File: src/rtl/ldpc_frame_gen.sv
// -----------------------------------------------------------------------------
// ldpc_frame_gen
//
// Frame stimulus source for the DVB-S2 LDPC encoder. After enable rises it
// waits STARTUP_DLY cycles, then loops: wait for encoder rdy, issue a one-cycle
// SOF carrying MODCOD, stream max(cfg_len,1) data words (counter or PRBS-31),
// optionally idle for cfg_gap cycles, and repeat until cfg_nframes frames have
// been sent (0 = forever) or enable drops at a frame boundary.
//
// Ports:
//   clk, srst      clock, synchronous active-high reset
//   enable         run request (level); dropping it stops after current frame
//   cfg_mode       0 = counter data, 1 = PRBS-31 data
//   cfg_modcod     MODCOD presented on out_modcod with the SOF strobe
//   cfg_len        data words per frame (0 behaves as 1)
//   cfg_gap        idle cycles inserted between frames
//   cfg_nframes    frames per run, 0 = unlimited
//   dout_hold      throttle, suppresses the data beat in the current cycle
//   rdy            encoder ready, only looked at while waiting to start a frame
//   out_sof        one-cycle start-of-frame strobe
//   out_modcod     MODCOD latched at SOF, held until the next SOF
//   dout           data word (0 outside the data phase)
//   dout_valid     data beat qualifier
//   busy           high in every state except IDLE and DONE
//   done           sticky, requested frame count reached
//   frame_cnt      frames completed since the run started
// -----------------------------------------------------------------------------
module ldpc_frame_gen #(
  parameter int DW          = 16,
  parameter int MODCOD_W    = 5,
  parameter int LEN_W       = 16,
  parameter int NFR_W       = 16,
  parameter int STARTUP_DLY = 32
) (
  input  logic                clk,
  input  logic                srst,
  input  logic                enable,
  input  logic                cfg_mode,
  input  logic [MODCOD_W-1:0] cfg_modcod,
  input  logic [LEN_W-1:0]    cfg_len,
  input  logic [LEN_W-1:0]    cfg_gap,
  input  logic [NFR_W-1:0]    cfg_nframes,
  input  logic                dout_hold,
  input  logic                rdy,
  output logic                out_sof,
  output logic [MODCOD_W-1:0] out_modcod,
  output logic [DW-1:0]       dout,
  output logic                dout_valid,
  output logic                busy,
  output logic                done,
  output logic [NFR_W-1:0]    frame_cnt
);

  typedef enum logic [2:0] {
    S_IDLE,
    S_STARTUP,
    S_WAIT_RDY,
    S_SOF,
    S_DATA,
    S_GAP,
    S_DONE
  } state_e;

  localparam int              SU_W      = (STARTUP_DLY > 1) ? $clog2(STARTUP_DLY) : 1;
  localparam int              SU_LAST_I = (STARTUP_DLY > 0) ? STARTUP_DLY - 1 : 0;
  localparam logic [SU_W-1:0] SU_LAST   = SU_LAST_I[SU_W-1:0];
  localparam logic [30:0]     LFSR_SEED = '1;

  state_e                state_q, state_d;
  logic [SU_W-1:0]       su_cnt_q, su_cnt_d;
  logic [LEN_W-1:0]      gap_cnt_q, gap_cnt_d;
  logic [LEN_W-1:0]      idx_q, idx_d;
  logic [30:0]           lfsr_q, lfsr_d;
  logic                  mode_q, mode_d;
  logic [LEN_W-1:0]      len_last_q, len_last_d;
  logic [LEN_W-1:0]      gap_q, gap_d;
  logic                  out_sof_q, out_sof_d;
  logic [MODCOD_W-1:0]   out_modcod_q, out_modcod_d;
  logic                  busy_q, busy_d;
  logic                  done_q, done_d;
  logic [NFR_W-1:0]      frame_cnt_q, frame_cnt_d;

  logic [30:0]           lfsr_next;
  logic [NFR_W-1:0]      frame_cnt_inc;
  logic                  beat;
  logic [DW-1:0]         word;

  // x^31 + x^28 + 1, shifting towards the MSB.
  assign lfsr_next     = {lfsr_q[29:0], lfsr_q[30] ^ lfsr_q[27]};
  assign frame_cnt_inc = frame_cnt_q + NFR_W'(1);
  assign beat          = (state_q == S_DATA) && !dout_hold;
  assign word          = mode_q ? lfsr_q[DW-1:0] : DW'(idx_q);

  always_comb begin
    // NOTE: every _d starts as its _q so that no branch leaves a signal
    // unassigned; a missing default in always_comb infers a latch.
    state_d      = state_q;
    su_cnt_d     = su_cnt_q;
    gap_cnt_d    = gap_cnt_q;
    idx_d        = idx_q;
    lfsr_d       = lfsr_q;
    mode_d       = mode_q;
    len_last_d   = len_last_q;
    gap_d        = gap_q;
    out_modcod_d = out_modcod_q;
    done_d       = done_q;
    frame_cnt_d  = frame_cnt_q;

    unique case (state_q)
      S_IDLE: begin
        if (enable) begin
          frame_cnt_d = '0;
          done_d      = 1'b0;
          su_cnt_d    = '0;
          state_d     = (STARTUP_DLY == 0) ? S_WAIT_RDY : S_STARTUP;
        end
      end

      S_STARTUP: begin
        if (su_cnt_q == SU_LAST) state_d = S_WAIT_RDY;
        else                     su_cnt_d = su_cnt_q + SU_W'(1);
      end

      S_WAIT_RDY: begin
        if (!enable) begin
          state_d = S_IDLE;
        end else if (rdy) begin
          // Frame configuration is frozen here so mid-frame edits are ignored.
          state_d      = S_SOF;
          out_modcod_d = cfg_modcod;
          mode_d       = cfg_mode;
          len_last_d   = (cfg_len == '0) ? '0 : cfg_len - LEN_W'(1);
          gap_d        = cfg_gap;
          idx_d        = '0;
          lfsr_d       = LFSR_SEED;
        end
      end

      S_SOF: state_d = S_DATA;

      S_DATA: begin
        if (beat) begin
          idx_d  = idx_q + LEN_W'(1);
          lfsr_d = lfsr_next;
          if (idx_q == len_last_q) begin
            frame_cnt_d = frame_cnt_inc;
            if ((cfg_nframes != '0) && (frame_cnt_inc == cfg_nframes)) begin
              state_d = S_DONE;
              done_d  = 1'b1;
            end else if (!enable) begin
              state_d = S_IDLE;
            end else if (gap_q == '0) begin
              state_d = S_WAIT_RDY;
            end else begin
              state_d   = S_GAP;
              gap_cnt_d = '0;
            end
          end
        end
      end

      S_GAP: begin
        if (gap_cnt_q == gap_q - LEN_W'(1)) state_d = enable ? S_WAIT_RDY : S_IDLE;
        else                                gap_cnt_d = gap_cnt_q + LEN_W'(1);
      end

      S_DONE: begin
        if (!enable) state_d = S_IDLE;
      end

      default: state_d = S_IDLE;
    endcase

    // Registered status outputs track the state being entered.
    out_sof_d = (state_d == S_SOF);
    busy_d    = (state_d != S_IDLE) && (state_d != S_DONE);
  end

  always_ff @(posedge clk) begin
    // NOTE: state is updated with non-blocking assignments so every flop
    // samples the pre-edge values regardless of statement order.
    if (srst) begin
      state_q      <= S_IDLE;
      su_cnt_q     <= '0;
      gap_cnt_q    <= '0;
      idx_q        <= '0;
      lfsr_q       <= LFSR_SEED;
      mode_q       <= 1'b0;
      len_last_q   <= '0;
      gap_q        <= '0;
      out_sof_q    <= 1'b0;
      out_modcod_q <= '0;
      busy_q       <= 1'b0;
      done_q       <= 1'b0;
      frame_cnt_q  <= '0;
    end else begin
      state_q      <= state_d;
      su_cnt_q     <= su_cnt_d;
      gap_cnt_q    <= gap_cnt_d;
      idx_q        <= idx_d;
      lfsr_q       <= lfsr_d;
      mode_q       <= mode_d;
      len_last_q   <= len_last_d;
      gap_q        <= gap_d;
      out_sof_q    <= out_sof_d;
      out_modcod_q <= out_modcod_d;
      busy_q       <= busy_d;
      done_q       <= done_d;
      frame_cnt_q  <= frame_cnt_d;
    end
  end

  // dout_valid follows dout_hold in the same cycle so a hold costs exactly
  // one beat; dout itself is a decode of registered state only.
  assign out_sof    = out_sof_q;
  assign out_modcod = out_modcod_q;
  assign dout       = (state_q == S_DATA) ? word : '0;
  assign dout_valid = beat;
  assign busy       = busy_q;
  assign done       = done_q;
  assign frame_cnt  = frame_cnt_q;

endmodule

File: config.mk
export PLATFORM = asap7
export DESIGN_NAME = ldpc_frame_gen
export DESIGN_NICKNAME = d
export VERILOG_FILES = /design/src/rtl/ldpc_frame_gen.sv
export SDC_FILE = /design/constraint.sdc
export NUM_CORES = 1
export LEC_CHECK = 0
export ABC_AREA = 1
export BUFFER_PORTS_ARGS = -buffer_cell BUFx4_ASAP7_75t_R
export CAP_MARGIN = 25
export CORE_MARGIN = 1
export CORE_UTILIZATION = 56
export CORNER = TC
export DETAILED_ROUTE_END_ITERATION = 8
export PLACE_DENSITY_LB_ADDON = 0.12
export SLEW_MARGIN = 30
export SYNTH_ARGS = -nofsm -noshare
export SYNTH_HDL_FRONTEND = slang
export SYNTH_SLANG_ARGS = --single-unit
export TNS_END_PERCENT = 5
File: constraint.sdc
# times in ps, capacitances in fF
create_clock -name clk -period 1092 [get_ports clk]
set_clock_uncertainty 15 [all_clocks]
set_input_delay 0 -clock clk [delete_from_list [all_inputs] [get_ports clk]]
set_output_delay 0 -clock clk [all_outputs]
set_load 0.5 [all_outputs]
File: asap7_excerpts/config.mk
# From asap7/config.mk (excerpt)
# The design's config.mk overrides what is set with ?=.
export DONT_USE_CELLS          = *x1p*_ASAP7* *xp*_ASAP7*
export DONT_USE_CELLS          += SDF* ICG*
export MIN_ROUTING_LAYER       ?= M2
export MIN_CLK_ROUTING_LAYER   ?= M4
export MAX_ROUTING_LAYER       ?= M7
File: asap7_excerpts/tech.lef
# From asap7/lef/asap7_tech_1x_201209.lef (excerpt)
LAYER M1
  TYPE ROUTING ;
  DIRECTION VERTICAL ;
  PITCH 0.036 ;
  WIDTH 0.018 ;
END M1
LAYER M2
  TYPE ROUTING ;
  DIRECTION HORIZONTAL ;
  WIDTH 0.018 ;
  PITCH 0.045 0.036 ;
END M2
LAYER M3
  TYPE ROUTING ;
  DIRECTION VERTICAL ;
  PITCH 0.036 ;
  WIDTH 0.018 ;
END M3
LAYER M4
  TYPE ROUTING ;
  DIRECTION HORIZONTAL ;
  PITCH 0.048 ;
  WIDTH 0.024 ;
END M4
LAYER M5
  TYPE ROUTING ;
  DIRECTION VERTICAL ;
  PITCH 0.048 ;
  WIDTH 0.024 ;
END M5
LAYER M6
  TYPE ROUTING ;
  DIRECTION HORIZONTAL ;
  PITCH 0.064 ;
  WIDTH 0.032 ;
END M6
LAYER M7
  TYPE ROUTING ;
  DIRECTION VERTICAL ;
  PITCH 0.064 ;
  WIDTH 0.032 ;
  TYPE ROUTING ;
  DIRECTION VERTICAL ;
END M7
# From asap7/lef/asap7sc7p5t_28_R_1x_220121a.lef (excerpt)
SITE asap7sc7p5t
  CLASS CORE ;
  SIZE 0.054 BY 0.270 ;
END asap7sc7p5t
File: asap7_excerpts/setRC.tcl
# From asap7/setRC.tcl (excerpt)
# kohm/um and fF/um, for estimates until the routed wires are extracted.
set_layer_rc -layer M2 -resistance 4.62311E-02 -capacitance 1.84542E-01
set_layer_rc -layer M3 -resistance 3.63251E-02 -capacitance 1.53955E-01
set_layer_rc -layer M4 -resistance 2.03083E-02 -capacitance 1.89434E-01
set_layer_rc -layer M5 -resistance 1.93005E-02 -capacitance 1.71593E-01
set_layer_rc -layer M6 -resistance 1.18619E-02 -capacitance 1.76146E-01
set_layer_rc -layer M7 -resistance 1.25311E-02 -capacitance 1.47030E-01
set_wire_rc -signal -resistance 3.23151E-02 -capacitance 1.73323E-01
set_wire_rc -clock -resistance 5.13971E-02 -capacitance 1.44549E-01
File: asap7_excerpts/cells.lib
/* An excerpt, not the whole library; the values are those that the flow read. Cells: for some kinds
   of gate, the type with the most instances after synthesis of the first run. It also covers part
   of the worst setup path after synthesis of the first run. Delay tables are given for some arcs of
   that path, cut to the rows and columns near its slews and loads. Where several tables fit an
   arc's edges, the slowest sets its delay; tables that set no delay on this path are left out.
   Units and nominal conditions, the same in each file, are given once. Everything else is left out.
   */
/* asap7/lib/NLDM/asap7sc7p5t_AO_RVT_TT_nldm_211120.lib.gz */
library (asap7sc7p5t_AO_RVT_TT_nldm_211120) {
  delay_model : table_lookup;
  capacitive_load_unit (1,ff);
  leakage_power_unit : "1pW";
  time_unit : "1ps";
  voltage_unit : "1V";
  nom_temperature : 25;
  nom_voltage : 0.7;
  operating_conditions (PVT_0P7V_25C) {
    process : 1;
    temperature : 25;
    voltage : 0.7;
  }
  lu_table_template (delay_template_7x7_x1) {
    variable_1 : input_net_transition;
    variable_2 : total_output_net_capacitance;
  }
  cell (AOI21x1_ASAP7_75t_R) {
    area : 0.11664;
    pin (Y) {
      direction : output;
      function : "(!A1 * !B) + (!A2 * !B)";
      timing () {
        related_pin : "A1";
        timing_sense : negative_unate;
        timing_type : combinational;
        cell_rise (delay_template_7x7_x1) {
          index_1 ("5, 10, 20");
          index_2 ("0.36, 0.72");
          values ( \
            "8.22399, 9.76198", \
            "9.4793, 11.0027", \
            "11.3523, 13.1862" \
          );
        }
      }
    }
    pin (A1) {
      direction : input;
      capacitance : 1.11252;
    }
    pin (A2) {
      direction : input;
      capacitance : 0.963289;
    }
    pin (B) {
      direction : input;
      capacitance : 1.13437;
    }
  }
}
/* asap7/lib/NLDM/asap7sc7p5t_INVBUF_RVT_TT_nldm_220122.lib.gz */
library (asap7sc7p5t_INVBUF_RVT_TT_nldm_211120) {
  lu_table_template (delay_template_7x7_x1) {
    variable_1 : input_net_transition;
    variable_2 : total_output_net_capacitance;
  }
  cell (BUFx6f_ASAP7_75t_R) {
    area : 0.1458;
    pin (Y) {
      direction : output;
      function : "A";
      timing () {
        related_pin : "A";
        timing_sense : positive_unate;
        timing_type : combinational;
        cell_rise (delay_template_7x7_x1) {
          index_1 ("40, 80, 160");
          index_2 ("5.76, 11.52");
          values ( \
            "27.1907, 31.4782", \
            "34.1041, 38.4662", \
            "43.3018, 47.886" \
          );
        }
      }
    }
    pin (A) {
      direction : input;
      capacitance : 1.20287;
    }
  }
}
/* asap7/lib/NLDM/asap7sc7p5t_SEQ_RVT_TT_nldm_220123.lib */
library (asap7sc7p5t_SEQ_RVT_TT_nldm_220123) {
  lu_table_template (delay_template_7x7) {
    variable_1 : input_net_transition;
    variable_2 : total_output_net_capacitance;
  }
  cell (DFFHQNx1_ASAP7_75t_R) {
    area : 0.2916;
    leakage_power () {
      value : 229.737;
    }
    pin (QN) {
      direction : output;
      function : "IQN";
      timing () {
        related_pin : "CLK";
        timing_sense : non_unate;
        timing_type : rising_edge;
        cell_fall (delay_template_7x7) {
          index_1 ("5, 10, 20");
          index_2 ("2.88, 5.76, 11.52");
          values ( \
            "58.9449, 71.3712, 92.0028", \
            "60.6831, 73.1098, 93.7363", \
            "63.9543, 76.3841, 97.0178" \
          );
        }
      }
    }
    pin (CLK) {
      direction : input;
      capacitance : 0.474736;
    }
    pin (D) {
      direction : input;
      capacitance : 0.558822;
    }
    ff (IQN,IQNN) {
      clocked_on : "CLK";
      next_state : "!D";
    }
  }
}
/* asap7/lib/NLDM/asap7sc7p5t_SIMPLE_RVT_TT_nldm_211120.lib.gz */
library (asap7sc7p5t_SIMPLE_RVT_TT_nldm_211120) {
  lu_table_template (delay_template_7x7_x1) {
    variable_1 : input_net_transition;
    variable_2 : total_output_net_capacitance;
  }
  cell (NAND2x1_ASAP7_75t_R) {
    area : 0.08748;
    leakage_power () {
      value : 91.2355;
    }
    pin (Y) {
      direction : output;
      function : "(!A) + (!B)";
    }
    pin (A) {
      direction : input;
      capacitance : 0.990183;
    }
    pin (B) {
      direction : input;
      capacitance : 0.990331;
    }
  }
  cell (NAND3x1_ASAP7_75t_R) {
    area : 0.16038;
    pin (Y) {
      direction : output;
      function : "(!A) + (!B) + (!C)";
      timing () {
        related_pin : "A";
        timing_sense : negative_unate;
        timing_type : combinational;
        cell_fall (delay_template_7x7_x1) {
          index_1 ("5, 10, 20");
          index_2 ("0.72, 1.44");
          values ( \
            "7.00636, 9.10444", \
            "8.51117, 10.5822", \
            "10.548, 13.2876" \
          );
        }
      }
    }
    pin (A) {
      direction : input;
      capacitance : 1.29358;
    }
    pin (B) {
      direction : input;
      capacitance : 1.26033;
    }
    pin (C) {
      direction : input;
      capacitance : 1.208;
    }
  }
  cell (NOR2x1_ASAP7_75t_R) {
    area : 0.08748;
    leakage_power () {
      value : 82.0628;
    }
    pin (Y) {
      direction : output;
      function : "(!A * !B)";
    }
    pin (A) {
      direction : input;
      capacitance : 1.00136;
    }
    pin (B) {
      direction : input;
      capacitance : 1.01718;
    }
  }
  cell (NOR2x2_ASAP7_75t_R) {
    area : 0.1458;
    pin (Y) {
      direction : output;
      function : "(!A * !B)";
      timing () {
        related_pin : "A";
        timing_sense : negative_unate;
        timing_type : combinational;
        cell_fall (delay_template_7x7_x1) {
          index_1 ("20, 40");
          index_2 ("2.88, 5.76, 11.52");
          values ( \
            "16.426, 21.2654, 30.7164", \
            "21.9103, 27.9938, 37.7915" \
          );
        }
      }
    }
    pin (A) {
      direction : input;
      capacitance : 1.93079;
    }
    pin (B) {
      direction : input;
      capacitance : 2.05083;
    }
  }
  cell (XOR2x2_ASAP7_75t_R) {
    area : 0.16038;
    pin (Y) {
      direction : output;
      function : "(A * !B) + (!A * B)";
      timing () {
        related_pin : "A";
        timing_sense : negative_unate;
        timing_type : combinational;
        when : "B";
        cell_rise (delay_template_7x7_x1) {
          index_1 ("5, 10, 20");
          index_2 ("1.44, 2.88, 5.76");
          values ( \
            "32.1664, 35.9781, 42.4961", \
            "33.7981, 37.603, 44.1245", \
            "37.0541, 40.8184, 47.3287" \
          );
        }
      }
    }
    pin (A) {
      direction : input;
      capacitance : 0.920837;
    }
    pin (B) {
      direction : input;
      capacitance : 0.972031;
    }
  }
}
# The excerpt's cells in the synthesized netlist of the first run
[synth_cells_by_type]
columns = ["cell", "n", "area_um2"]
rows = [
  ["NAND2x1", 143, 12.510],
  ["NOR2x1", 133, 11.635],
  ["DFFHQNx1", 128, 37.325],
  ["AOI21x1", 64, 7.465],
  ["XOR2x2", 48, 7.698],
  ["NAND3x1", 25, 4.010],
  ["NOR2x2", 4, 0.583],
  ["BUFx6f", 2, 0.292],
  ["other types (21)", 516, 44.761],
  ["all cells", 1063, 126.277],
]

# Slew, load and delay along the worst setup path after synthesis of the first run
# Ideal clock, no wire load.
[synth_launch]
path_type = "register to register"
launch_clk_at_ps = 0.0
[synth_arcs]
columns = ["cell", "arc", "edge_in_out", "input_transition_ps", "load_cap_fF", "cell_delay_ps", "out_arrival_ps"]
rows = [
  ["DFFHQNx1", "CLK to QN", "rise to fall", 0.0, 3.91, 61.7, 61.7],
  ["NAND2x2", "B to Y", "fall to rise", 41.5, 5.78, 30.5, 92.2],
  ["NOR2x2", "A to Y", "rise to fall", 35.9, 4.42, 23.9, 116.1],
  ["NAND2x1", "A to Y", "fall to rise", 25.8, 2.81, 26.5, 142.6],
  ["NOR2x1", "B to Y", "rise to fall", 33.8, 1.54, 18.5, 161.1],
  ["INVx1", "A to Y", "fall to rise", 23.1, 0.99, 13.7, 174.8],
  ["NAND2x1", "A to Y", "rise to fall", 15.3, 0.92, 10.4, 185.2],
  ["XOR2x2", "A to Y", "fall to rise", 12.2, 1.29, 34.1, 219.3],
  ["NAND3x1", "A to Y", "rise to fall", 12.4, 1.28, 10.7, 230.1],
  ["NOR3x1", "B to Y", "fall to rise", 14.7, 3.97, 27.0, 257.1],
  ["NOR2x2", "B to Y", "rise to fall", 42.1, 6.11, 27.4, 284.5],
  ["AOI21x1", "B to Y", "fall to rise", 35.9, 9.96, 56.4, 340.9],
  ["BUFx6f", "A to Y", "rise to rise", 92.5, 9.48, 38.4, 379.3],
  ["NAND2x1", "B to Y", "rise to fall", 20.5, 1.11, 11.9, 391.1],
  ["AOI21x1", "A1 to Y", "fall to rise", 13.8, 0.56, 11.1, 402.2],
]
[synth_path_end]
arrival_time_ps = 402.2
required_ps = 1055.5
setup_slack_ps = 653.3

==> results_dict.tcl, run 1 <==
set metrics [dict create \
    vias_per_cell 6.62 \
    routed-wl-m3_mm 1.37 \
    switching_share_pct 27.2 \
    grt_max_degree 49 \
    syn_area_um2 126 \
    final_common_cell "BUFx2" \
    final_nets 1396 \
    post_cts_resized 0 \
    worstPathMaxFanout 48 \
    finalSetupViolCount 0 \
    ys_ff_latch 128 \
    wl_m4_um 173 \
    intPower_mw 0.246 \
    cts_inserted_buffers 17 \
    post_synth.cell_area_avg_um2 0.119 \
    area_delta_synth_final_pct 25.1 \
    synth_cell_type_count 29 \
    p_leak_nw 159 \
    final_cell_mix "BUFx2 (191), NAND2x1 (143), NOR2x1 (133)" \
    wl_per_cell_um 1.84 \
    crit_required_ps 1147 \
    crit_type "reg -> reg" \
    critPathCaptureType "register" \
    grt_pass1_wl_mm 4.34 \
    cts.clk_slew.worst_paths_ps 16 \
    cts.htree.levels 4 \
    post-route-util_pct 71.1 \
    ctsRootBufferMaster "BUFx4" \
    critPathLaunchType "register" \
    start_util_pct 56.8 \
    place.port_buffers 99 \
    cp_top_family "simple AND/OR/NAND/NOR gates" \
    synth_top_area_share_pct 29.6 \
    relSlewSlack_pct 28.6 \
    yosysWarnings 1 \
    drc 0 \
    hpwlAfterDp_mm 1.75 \
    synthArstFlopShare_pct 0 \
    wl_m2_mm 1.05 \
    clkPwrFrac_pct 45.2 \
    synth_area_leaders "DFFHQNx1 (30%), NAND2x1 (9.9%), NOR2x1 (9.2%), XOR2x2 (6.1%), AOI21x1 (5.9%)" \
    tns_ps 0 \
    placementRows 55 \
    synth_flop_cell "DFFHQNx1" \
    syn_inst 1063 \
    dr.pass1.iters 4 \
    drive_above_1_share_pct 39.9 \
    drt-initial-drc-count 130 \
    n_antenna_cell 0 \
    insertion_delay_ps 85 \
    crit_top_cell "NOR2x1" \
    grt_pass1_vias 9315 \
    hp-class "in -> reg" \
    cellPowerDensity_mw_per_mm2 2140 \
    gp_congestion 0.565 \
    cp_cell_sequence "INVx1 > OR3x1 > NOR2x1 > NOR2x1 > BUFx6f > BUFx6f > INVx3 > NAND3x1 > NOR2x1 > AND3x1 > AND3x1 > AO21x1 > AOI21x1" \
    ys_seq_area_share_pct 29.6 \
    drv_cap 0 \
    fillerInstances 1157 \
    critical_path.n_buffers_inverters 4 \
    clockBufferDepth 2 \
    critPathSlowestCell "DFFHQNx1" \
    io_pins 100 \
    vias 9661 \
    die_h_um 17.0 \
    fin_crit_ps 530 \
    ant_nets 0 \
    timing.final.crit_share_pct 48.5 \
    core_um2 222 \
    worstMarginPinSlew_ps 229 \
    hold_viol 0 \
    syn_nets 1122 \
    hold_buffers 191 \
    slew_violations 0 \
    die_w_um 17.0 \
    synth_area_leader_cell "DFFHQNx1" \
    wirelength_mm 2.68 \
    grt-ovfl-total 0 \
    cts_setup_buffers 0 \
    crit_path_max_incr_delay_ps 66 \
    status "complete, no violations" \
    power_frac_seq_pct 42.4 \
    vdd_drop_max_v 0.00143 \
    power_switching_mw 0.0919 \
    grt.total_usage_pct 11.6 \
    max_freq_mhz 1890 \
    r2r_setup_slack_ps 562 \
    cts_tree "built" \
    worstPathArrival_ps 585 \
    rsz0062_at_grt "no" \
    dieArea_um2 290 \
    p_comb_share_pct 12.4 \
    clkSinkCount 128 \
]
routing by layer:
layer	part of all wire, %	global-route usage, %	vias up
M3	51	24.6	406
M7	0	0	-
M5	3.1	2.74	0
M6	0	0	0
M4	6.5	2.62	91
M1	-	-	3985
M2	39	26.2	5179
power groups by stage:
stage | Clock [mW] | Sequential (mW) | Combinational (mW)
global route | 0.158 | 0.143 | 0.0437
finish | 0.153 | 0.143 | 0.0419
detailed placement | 0 | 0.148 | 0.0328
global placement | 0 | 0.148 | 0.0326
floorplan | 0 | 0.147 | 0.0231
CTS | 0.153 | 0.143 | 0.0409
layout make-up:
class	instances	area [um^2]	share of cell area [%]
repair buffers	299	25.4	16.1
clock inverters	13	2.65	1.68
well taps	110	3.21	2.03
multi-input cells	765	79.9	50.6
flip-flops and latches	128	37.3	23.6
clock buffers	19	3.92	2.48
inverters	126	5.63	3.56
stage by stage:
step / total power, mW / cell area, um^2 / worst slack [ps] / cells / hold WS (ps)
6_report: 0.338 / 158 / 562 / 1460 / 0.952
5_1_grt: 0.345 / 158 / 543 / 1460 / 2.00
4_1_cts: 0.337 / 158 / 571 / 1458 / 1.26
3_5_place_dp: 0.181 / 137 / 570 / 1235 / 20.0
3_3_place_gp: 0.180 / 136 / 449 / 1231 / 19.9
2_1_floorplan: 0.170 / 126 / 653 / 1063 / -6.72
tightest hold or removal path, cell delays in order:
cell	delay [ps]
BUFx4	22
NOR2x1	12
OAI21x1	15
NOR3x1	12
NAND2x1	15
AOI21x1	10
NOR2x1	14
NOR2x1	11
worst paths after layout:
check / start / end / cells after the start
worst max-delay path: state_q[0] / idx_q[13] / 13
worst min-delay path: cfg_nframes[9] / state_q[2] / 8
worst max register to register: state_q[0] / idx_q[13] / 13
worst min register to register: idx_q[13] / idx_q[13] / 1
kinds of logic (layout without fill, tap and decap cells):
group | Yosys count | count (layout) | synth area share (%)
compound gates | 243 | 243 | 20.6
xor+xnor | 62 | 62 | 7.87
buf+inv | 170 | 457 | 7.17
flops | 128 | 128 | 29.6
simple gates | 460 | 460 | 34.8
cells in the mapped netlist, types with 6 or more instances:
library cell / number
DFFHQNx1: 128
BUFx2: 39
XNOR2x2: 14
AO21x1: 59
NOR2x1: 133
OR3x1: 21
OR2x2: 14
OA211x2: 25
AOI21x1: 64
OAI21x1: 41
OA21x2: 52
NAND3x1: 25
AND3x1: 46
AND2x2: 40
INVx1: 124
AND4x1: 6
XOR2x2: 48
NAND2x1: 143
NAND2x2: 6
NOR3x1: 15
registers in the layout, indices dropped and copies added (netlist names):
signal / flops
done: 1
state_q: 3
out_modcod: 5
idx_q: 16
busy: 1
mode_q: 1
su_cnt_q: 5
out_sof: 1
gap_cnt_q: 16
lfsr_q: 31
len_last_q: 16
frame_cnt: 16
gap_q: 16
(Power assumes the default switching activity.)
==> inputs of run 2 (changes only) <==
--- a/config.mk
+++ b/config.mk
@@ -9,7 +9,7 @@
 export BUFFER_PORTS_ARGS = -buffer_cell BUFx4_ASAP7_75t_R
 export CAP_MARGIN = 25
 export CORE_MARGIN = 1
-export CORE_UTILIZATION = 56
+export CORE_UTILIZATION = 54
 export CORNER = TC
 export DETAILED_ROUTE_END_ITERATION = 8
 export PLACE_DENSITY_LB_ADDON = 0.12
==> constraint.sdc (replaced) <==
# times in ps, capacitances in fF
create_clock -name clk -period 430 [get_ports clk]
set_clock_uncertainty 15 [all_clocks]
set_input_delay 0 -clock clk [delete_from_list [all_inputs] [get_ports clk]]
set_output_delay 0 -clock clk [all_outputs]
set_load 0.5 [all_outputs]
==> results_dict.tcl, run 2 (synthesis gave the netlist of run 1 again) <==
set metrics [dict create \
    final_cell_mix "BUFx2 (188), NAND2x1 (141), NOR2x1 (130)" \
    n_antenna_cell 0 \
    cellPowerDensity_mw_per_mm2 5430 \
    worstPathMaxFanout 8 \
    hold_path_startpoint "cfg_len[14]" \
    grt_max_degree 48 \
    vdd_drop_max_v 0.00327 \
    cts_inserted_buffers 17 \
    largest_register "lfsr_q" \
    place.port_buffers 99 \
    wl_per_cell_um 1.77 \
    drc 0 \
    dp_cells 1258 \
    io_pins 100 \
    hp-class "in -> reg" \
    final.setup.worst_slack_ps 7.22 \
    relSlewSlack_pct 51.6 \
    postPlaceCellArea_um2 139 \
    worstMarginPinSlew_ps 155 \
    dr.pass1.iters 4 \
    timing.final.crit_share_pct 98.3 \
    status "complete, no violations" \
    cts.htree.levels 4 \
    finalSetupViolCount 0 \
    fillerInstances 1160 \
    reg2reg_from "frame_cnt[3]" \
    worstPathArrival_ps 479 \
    placementRows 56 \
    critPathCaptureType "register" \
    crit_path_start "frame_cnt[3]" \
    critPathSlowestCell "DFFHQNx1" \
    crit_required_ps 486 \
    cts.clk_slew.worst_paths_ps 17 \
    design_area_um2 162 \
    p_leak_nw 166 \
    hold_slack_ps 3.05 \
    dieArea_um2 299 \
    ctsRootBufferMaster "BUFx4" \
    instances_no_fill 1494 \
    start_util_pct 54.8 \
    ant_nets 0 \
    area_delta_synth_final_pct 27.9 \
    crit_type "reg -> reg" \
    die_h_um 17.3 \
    crit_top_cell "NOR2x1" \
    rsz0062_at_grt "yes" \
    clockBufferDepth 2 \
    clkSinkCount 128 \
    die_w_um 17.3 \
    largest_reg_flops 31 \
    final_nets 1428 \
    core_um2 230 \
    grt_pass1_vias 9323 \
    fin_crit_ps 423 \
    wirelength_mm 2.64 \
    grt-ovfl-total 0 \
    vias 9822 \
    cp_cell_sequence "NOR2x1 > NAND2x2 > NOR2x1 > BUFx3 > AOI21x1 > NOR3x1 > NOR2x1 > NOR3x1 > NAND2x1 > OA21x2 > AOI21x1 > BUFx6f > OAI21x1 > AND2x2" \
    hpwlAfterDp_mm 1.80 \
    slew_violations 0 \
    final_common_cell "BUFx2" \
    hold_viol 0 \
    drt-initial-drc-count 140 \
    drv_cap 0 \
    grt_pass1_wl_mm 4.28 \
    gp_congestion 0.580 \
    drive_above_1_share_pct 41.8 \
    critical_path.n_buffers_inverters 2 \
    post-route-util_pct 70.2 \
    vias_per_cell 6.57 \
    max_freq_mhz 2370 \
    insertion_delay_ps 86 \
    crit_path_max_incr_delay_ps 67 \
    cts_tree "built" \
    dp_slack_ps 3.10 \
    cp_top_family "simple AND/OR/NAND/NOR gates" \
    critPathLaunchType "register" \
    grt.total_usage_pct 10.8 \
]
## run 2: cell types whose count changed in the layout (fill, tap and decap cells not counted), moves of 3 or more
cell    before  now
BUFx2      191  188
BUFx3        3   40
INVx5        4    0
INVx8        0    4
NOR2x1     133  130
NOR2x2       4    7
## run 2: area by class of cell
type	count	area, um^2	area share (%)
repair buffers	331	27.9	17.3
well taps	112	3.27	2.02
clock buffers	18	3.81	2.36
clock inverters	14	3.22	1.99
inverters	126	5.64	3.49
multi-input cells	765	80.4	49.8
flip-flops and latches	128	37.3	23.1
## run 2: stage by stage
| stage | power, mW | setup TNS (ps) |
|---|---|---|
| 5_1_grt | 0.896 | -9.20 |
| 3_3_place_gp | 0.461 | 0 |
| 3_5_place_dp | 0.462 | 0 |
| 6_report | 0.877 | 0 |
| 2_1_floorplan | 0.432 | -19.8 |
| 4_1_cts | 0.877 | 0 |
## run 2: layer usage
layer	global-route usage (%)	routed length (um)
M2	24.1	1010
M5	2.36	73
M4	2.93	195
M3	23.1	1370
M6	0	0
M7	0	0
## run 2: power breakdown
group	switching [mW]	leakage [nW]	internal (mW)
clock network	0.193	8.18	0.213
logic	0.0522	130	0.0580
registers	0.00392	27.8	0.357
total	0.249	166	0.628
## run 2: path summary, 6_finish.rpt
check	cells after the start	to	slack, ps
setup / recovery	14	gap_cnt_q[8]	7
hold / removal	7	len_last_q[15]	3
setup reg to reg	14	gap_cnt_q[8]	7
hold reg to reg	1	idx_q[13]	48
## run 2: repair_timing
action | in CTS | in global routing
setup buffers | 0 | 15
gates resized for setup | 0 | 8
hold buffers | 187 | 1
endpoints found under the setup margin | 0 | 22
hold endpoints to repair | 63 | 1
## run 2: worst register-to-register path, stage by stage (launching register included)
cell,delay (ps)
DFFHQNx1,67
NOR2x1,32
NAND2x2,27
NOR2x1,26
BUFx3,26
AOI21x1,15
NOR3x1,17
NOR2x1,21
NOR3x1,18
NAND2x1,20
OA21x2,29
AOI21x1,25
BUFx6f,33
OAI21x1,17
AND2x2,21
==> inputs of run 3 (changes only) <==
--- a/config.mk
+++ b/config.mk
@@ -8,6 +8,7 @@
 export ABC_AREA = 1
 export BUFFER_PORTS_ARGS = -buffer_cell BUFx4_ASAP7_75t_R
 export CAP_MARGIN = 25
+export CORE_ASPECT_RATIO = 0.8
 export CORE_MARGIN = 1
 export CORE_UTILIZATION = 54
 export CORNER = TC
==> constraint.sdc (replaced) <==
# times in ps, capacitances in fF
create_clock -name clk -period 350 [get_ports clk]
set_clock_uncertainty 15 [all_clocks]
set_input_delay 0 -clock clk [delete_from_list [all_inputs] [get_ports clk]]
set_output_delay 0 -clock clk [all_outputs]
set_load 0.5 [all_outputs]
==> results_dict.tcl, run 3 (synthesis gave the netlist of run 1 again) <==
set metrics [dict create \
    status "finished, violations left" \
    violations "setup timing" \
    vias 10215 \
    largest_reg_flops 31 \
    grt.total_usage_pct 11.6 \
    final_common_cell "BUFx2" \
    cp_top_family "simple AND/OR/NAND/NOR gates" \
    placementRows 50 \
    final_cell_mix "BUFx2 (181), BUFx3 (152), NAND2x1 (139)" \
    reg2reg_depth 13 \
    design_area_um2 172 \
    cellPowerDensity_mw_per_mm2 6650 \
    drive_above_1_share_pct 46.7 \
    dieArea_um2 299 \
    post-route-util_pct 74.6 \
    worstPathArrival_ps 453 \
    r2r_setup_slack_ps -52 \
    crit_path_start "frame_cnt[3]" \
    seqCellArea_um2 37.3 \
    die_h_um 15.7 \
    reg2reg_from "frame_cnt[3]" \
    n_antenna_cell 0 \
    vdd_drop_max_v 0.00329 \
    crit_type "reg -> reg" \
    rsz0062_at_grt "yes" \
    gp_congestion 0.556 \
    insertion_delay_ps 86 \
    slew_violations 0 \
    cts.clk_slew.worst_paths_ps 15 \
    cts_inserted_buffers 17 \
    grt-ovfl-total 0 \
    fillerInstances 1144 \
    fin_crit_ps 402 \
    cp_cell_sequence "NOR2x1 > NAND2x2 > BUFx3 > NOR3x1 > AOI21x1 > NOR2x1 > XNOR2x2 > NAND3x1 > OA21x2 > AOI21x1 > BUFx6f > NAND2x1 > AOI21x1" \
    hold_viol 0 \
    critPathSlowestCell "DFFHQNx1" \
    use_m2_pct 27.5 \
    instances_no_fill 1595 \
    multiInputGateArea_um2 80.8 \
    ant_nets 0 \
    largest_register "lfsr_q" \
    place.port_buffers 99 \
    postPlaceCellArea_um2 151 \
    whs_endpoint "busy" \
    clockBufferDepth 2 \
    r2r_end "gap_cnt_q[7]" \
    dr.pass1.iters 4 \
    io_pins 100 \
    relSlewSlack_pct 51.3 \
    wl_per_cell_um 1.74 \
    grt_max_degree 34 \
    critPathCaptureType "register" \
    start_util_pct 54.8 \
    wirelength_mm 2.77 \
    cts.htree.levels 4 \
    hp-class "in -> reg" \
    crit_required_ps 400 \
    grt_pass1_vias 9773 \
    core_um2 230 \
    tns_ps -922 \
    die_w_um 19.1 \
    final.setup.worst_slack_ps -52.4 \
    crit_top_cell "AOI21x1" \
    vias_per_cell 6.40 \
    drc 0 \
    worstMarginPinSlew_ps 156 \
    crit_path_max_incr_delay_ps 63 \
    area_delta_synth_final_pct 36.1 \
    drv_cap 0 \
    hpwlAfterDp_mm 1.94 \
    critPathLaunchType "register" \
    critical_path.n_buffers_inverters 2 \
    ctsRootBufferMaster "BUFx4" \
    finalSetupViolCount 26 \
    max_freq_mhz 2490 \
    worstPathMaxFanout 11 \
    hold_path_startpoint "dout_hold" \
    timing.final.crit_share_pct 115 \
    grt_use_m4_pct 3.13 \
    grtUsagem3_pct 23.3 \
    clkSinkCount 128 \
    grt.busiest_layer "M2" \
    final_nets 1541 \
    cts_tree "built" \
    drt-initial-drc-count 133 \
    dp_cells 1378 \
    grt_pass1_wl_mm 4.56 \
    whs_path_depth 7 \
    p_leak_nw 192 \
]
## run 3: timing repair
action,4_1_cts,5_1_grt
endpoints found under the setup margin,47,66
pin swaps,10,1
gates resized for setup,6,18
setup buffers,4,0
hold buffers,180,1
hold endpoints to repair,94,1
## run 3: final cells by class
type / instances / area share, %
Inverter: 126 / 3.32
Clock inverter: 6 / 0.441
Timing Repair Buffer: 444 / 22.5
Multi-Input combinational cell: 765 / 47.0
Clock buffer: 26 / 3.33
Tap cell: 100 / 1.70
Sequential cell: 128 / 21.7
## run 3: worst register-to-register path: stages (launching register included)
cell and delay [ps]:
DFFHQNx1 63, NOR2x1 29, NAND2x2 23, BUFx3 23, NOR3x1 26, AOI21x1 21
NOR2x1 16, XNOR2x2 32, NAND3x1 14, OA21x2 29, AOI21x1 31, BUFx6f 35
NAND2x1 15, AOI21x1 13
## run 3: power breakdown
group	total [mW]	internal [mW]	switching, mW	leakage [nW]
Sequential	0.445	0.440	0.00427	27.8
Combinational	0.153	0.0840	0.0686	155
Clock	0.546	0.352	0.194	9.33
## run 3: how the worst max path moves through the flow
| stage | endpoint | slack, ps | cells past startpoint |
|---|---|---|---|
| after global routing | gap_cnt_q[10] | -66 | 15 |
| after global placement | gap_cnt_q[8] | -53 | 13 |
| final | gap_cnt_q[7] | -52 | 13 |
| after CTS | gap_cnt_q[8] | -50 | 13 |
| after detailed placement | gap_cnt_q[8] | -62 | 13 |
| after floorplan | gap_cnt_q[9] | -82 | 14 |
## run 3: stage by stage
| stage | setup slack, ps | total power, mW | hold slack [ps] |
|---|---|---|---|
| after floorplan | -82.4 | 0.530 | -6.72 |
| after global placement | -53.3 | 0.584 | 19.8 |
| after detailed placement | -61.6 | 0.584 | 20.1 |
| after CTS | -50.1 | 1.14 | 1.04 |
| after global routing | -66.3 | 1.17 | 0.824 |
| final | -52.4 | 1.14 | 4.45 |
## run 3: layer usage
layer	part of all wire, %	wire length [um]	vias to the layer above
M1	-	-	4275
M2	42	1160	5415
M3	48	1330	456
M4	7.9	220	69
M5	2.2	62	0
M6	0	0	0
M7	0	0	-
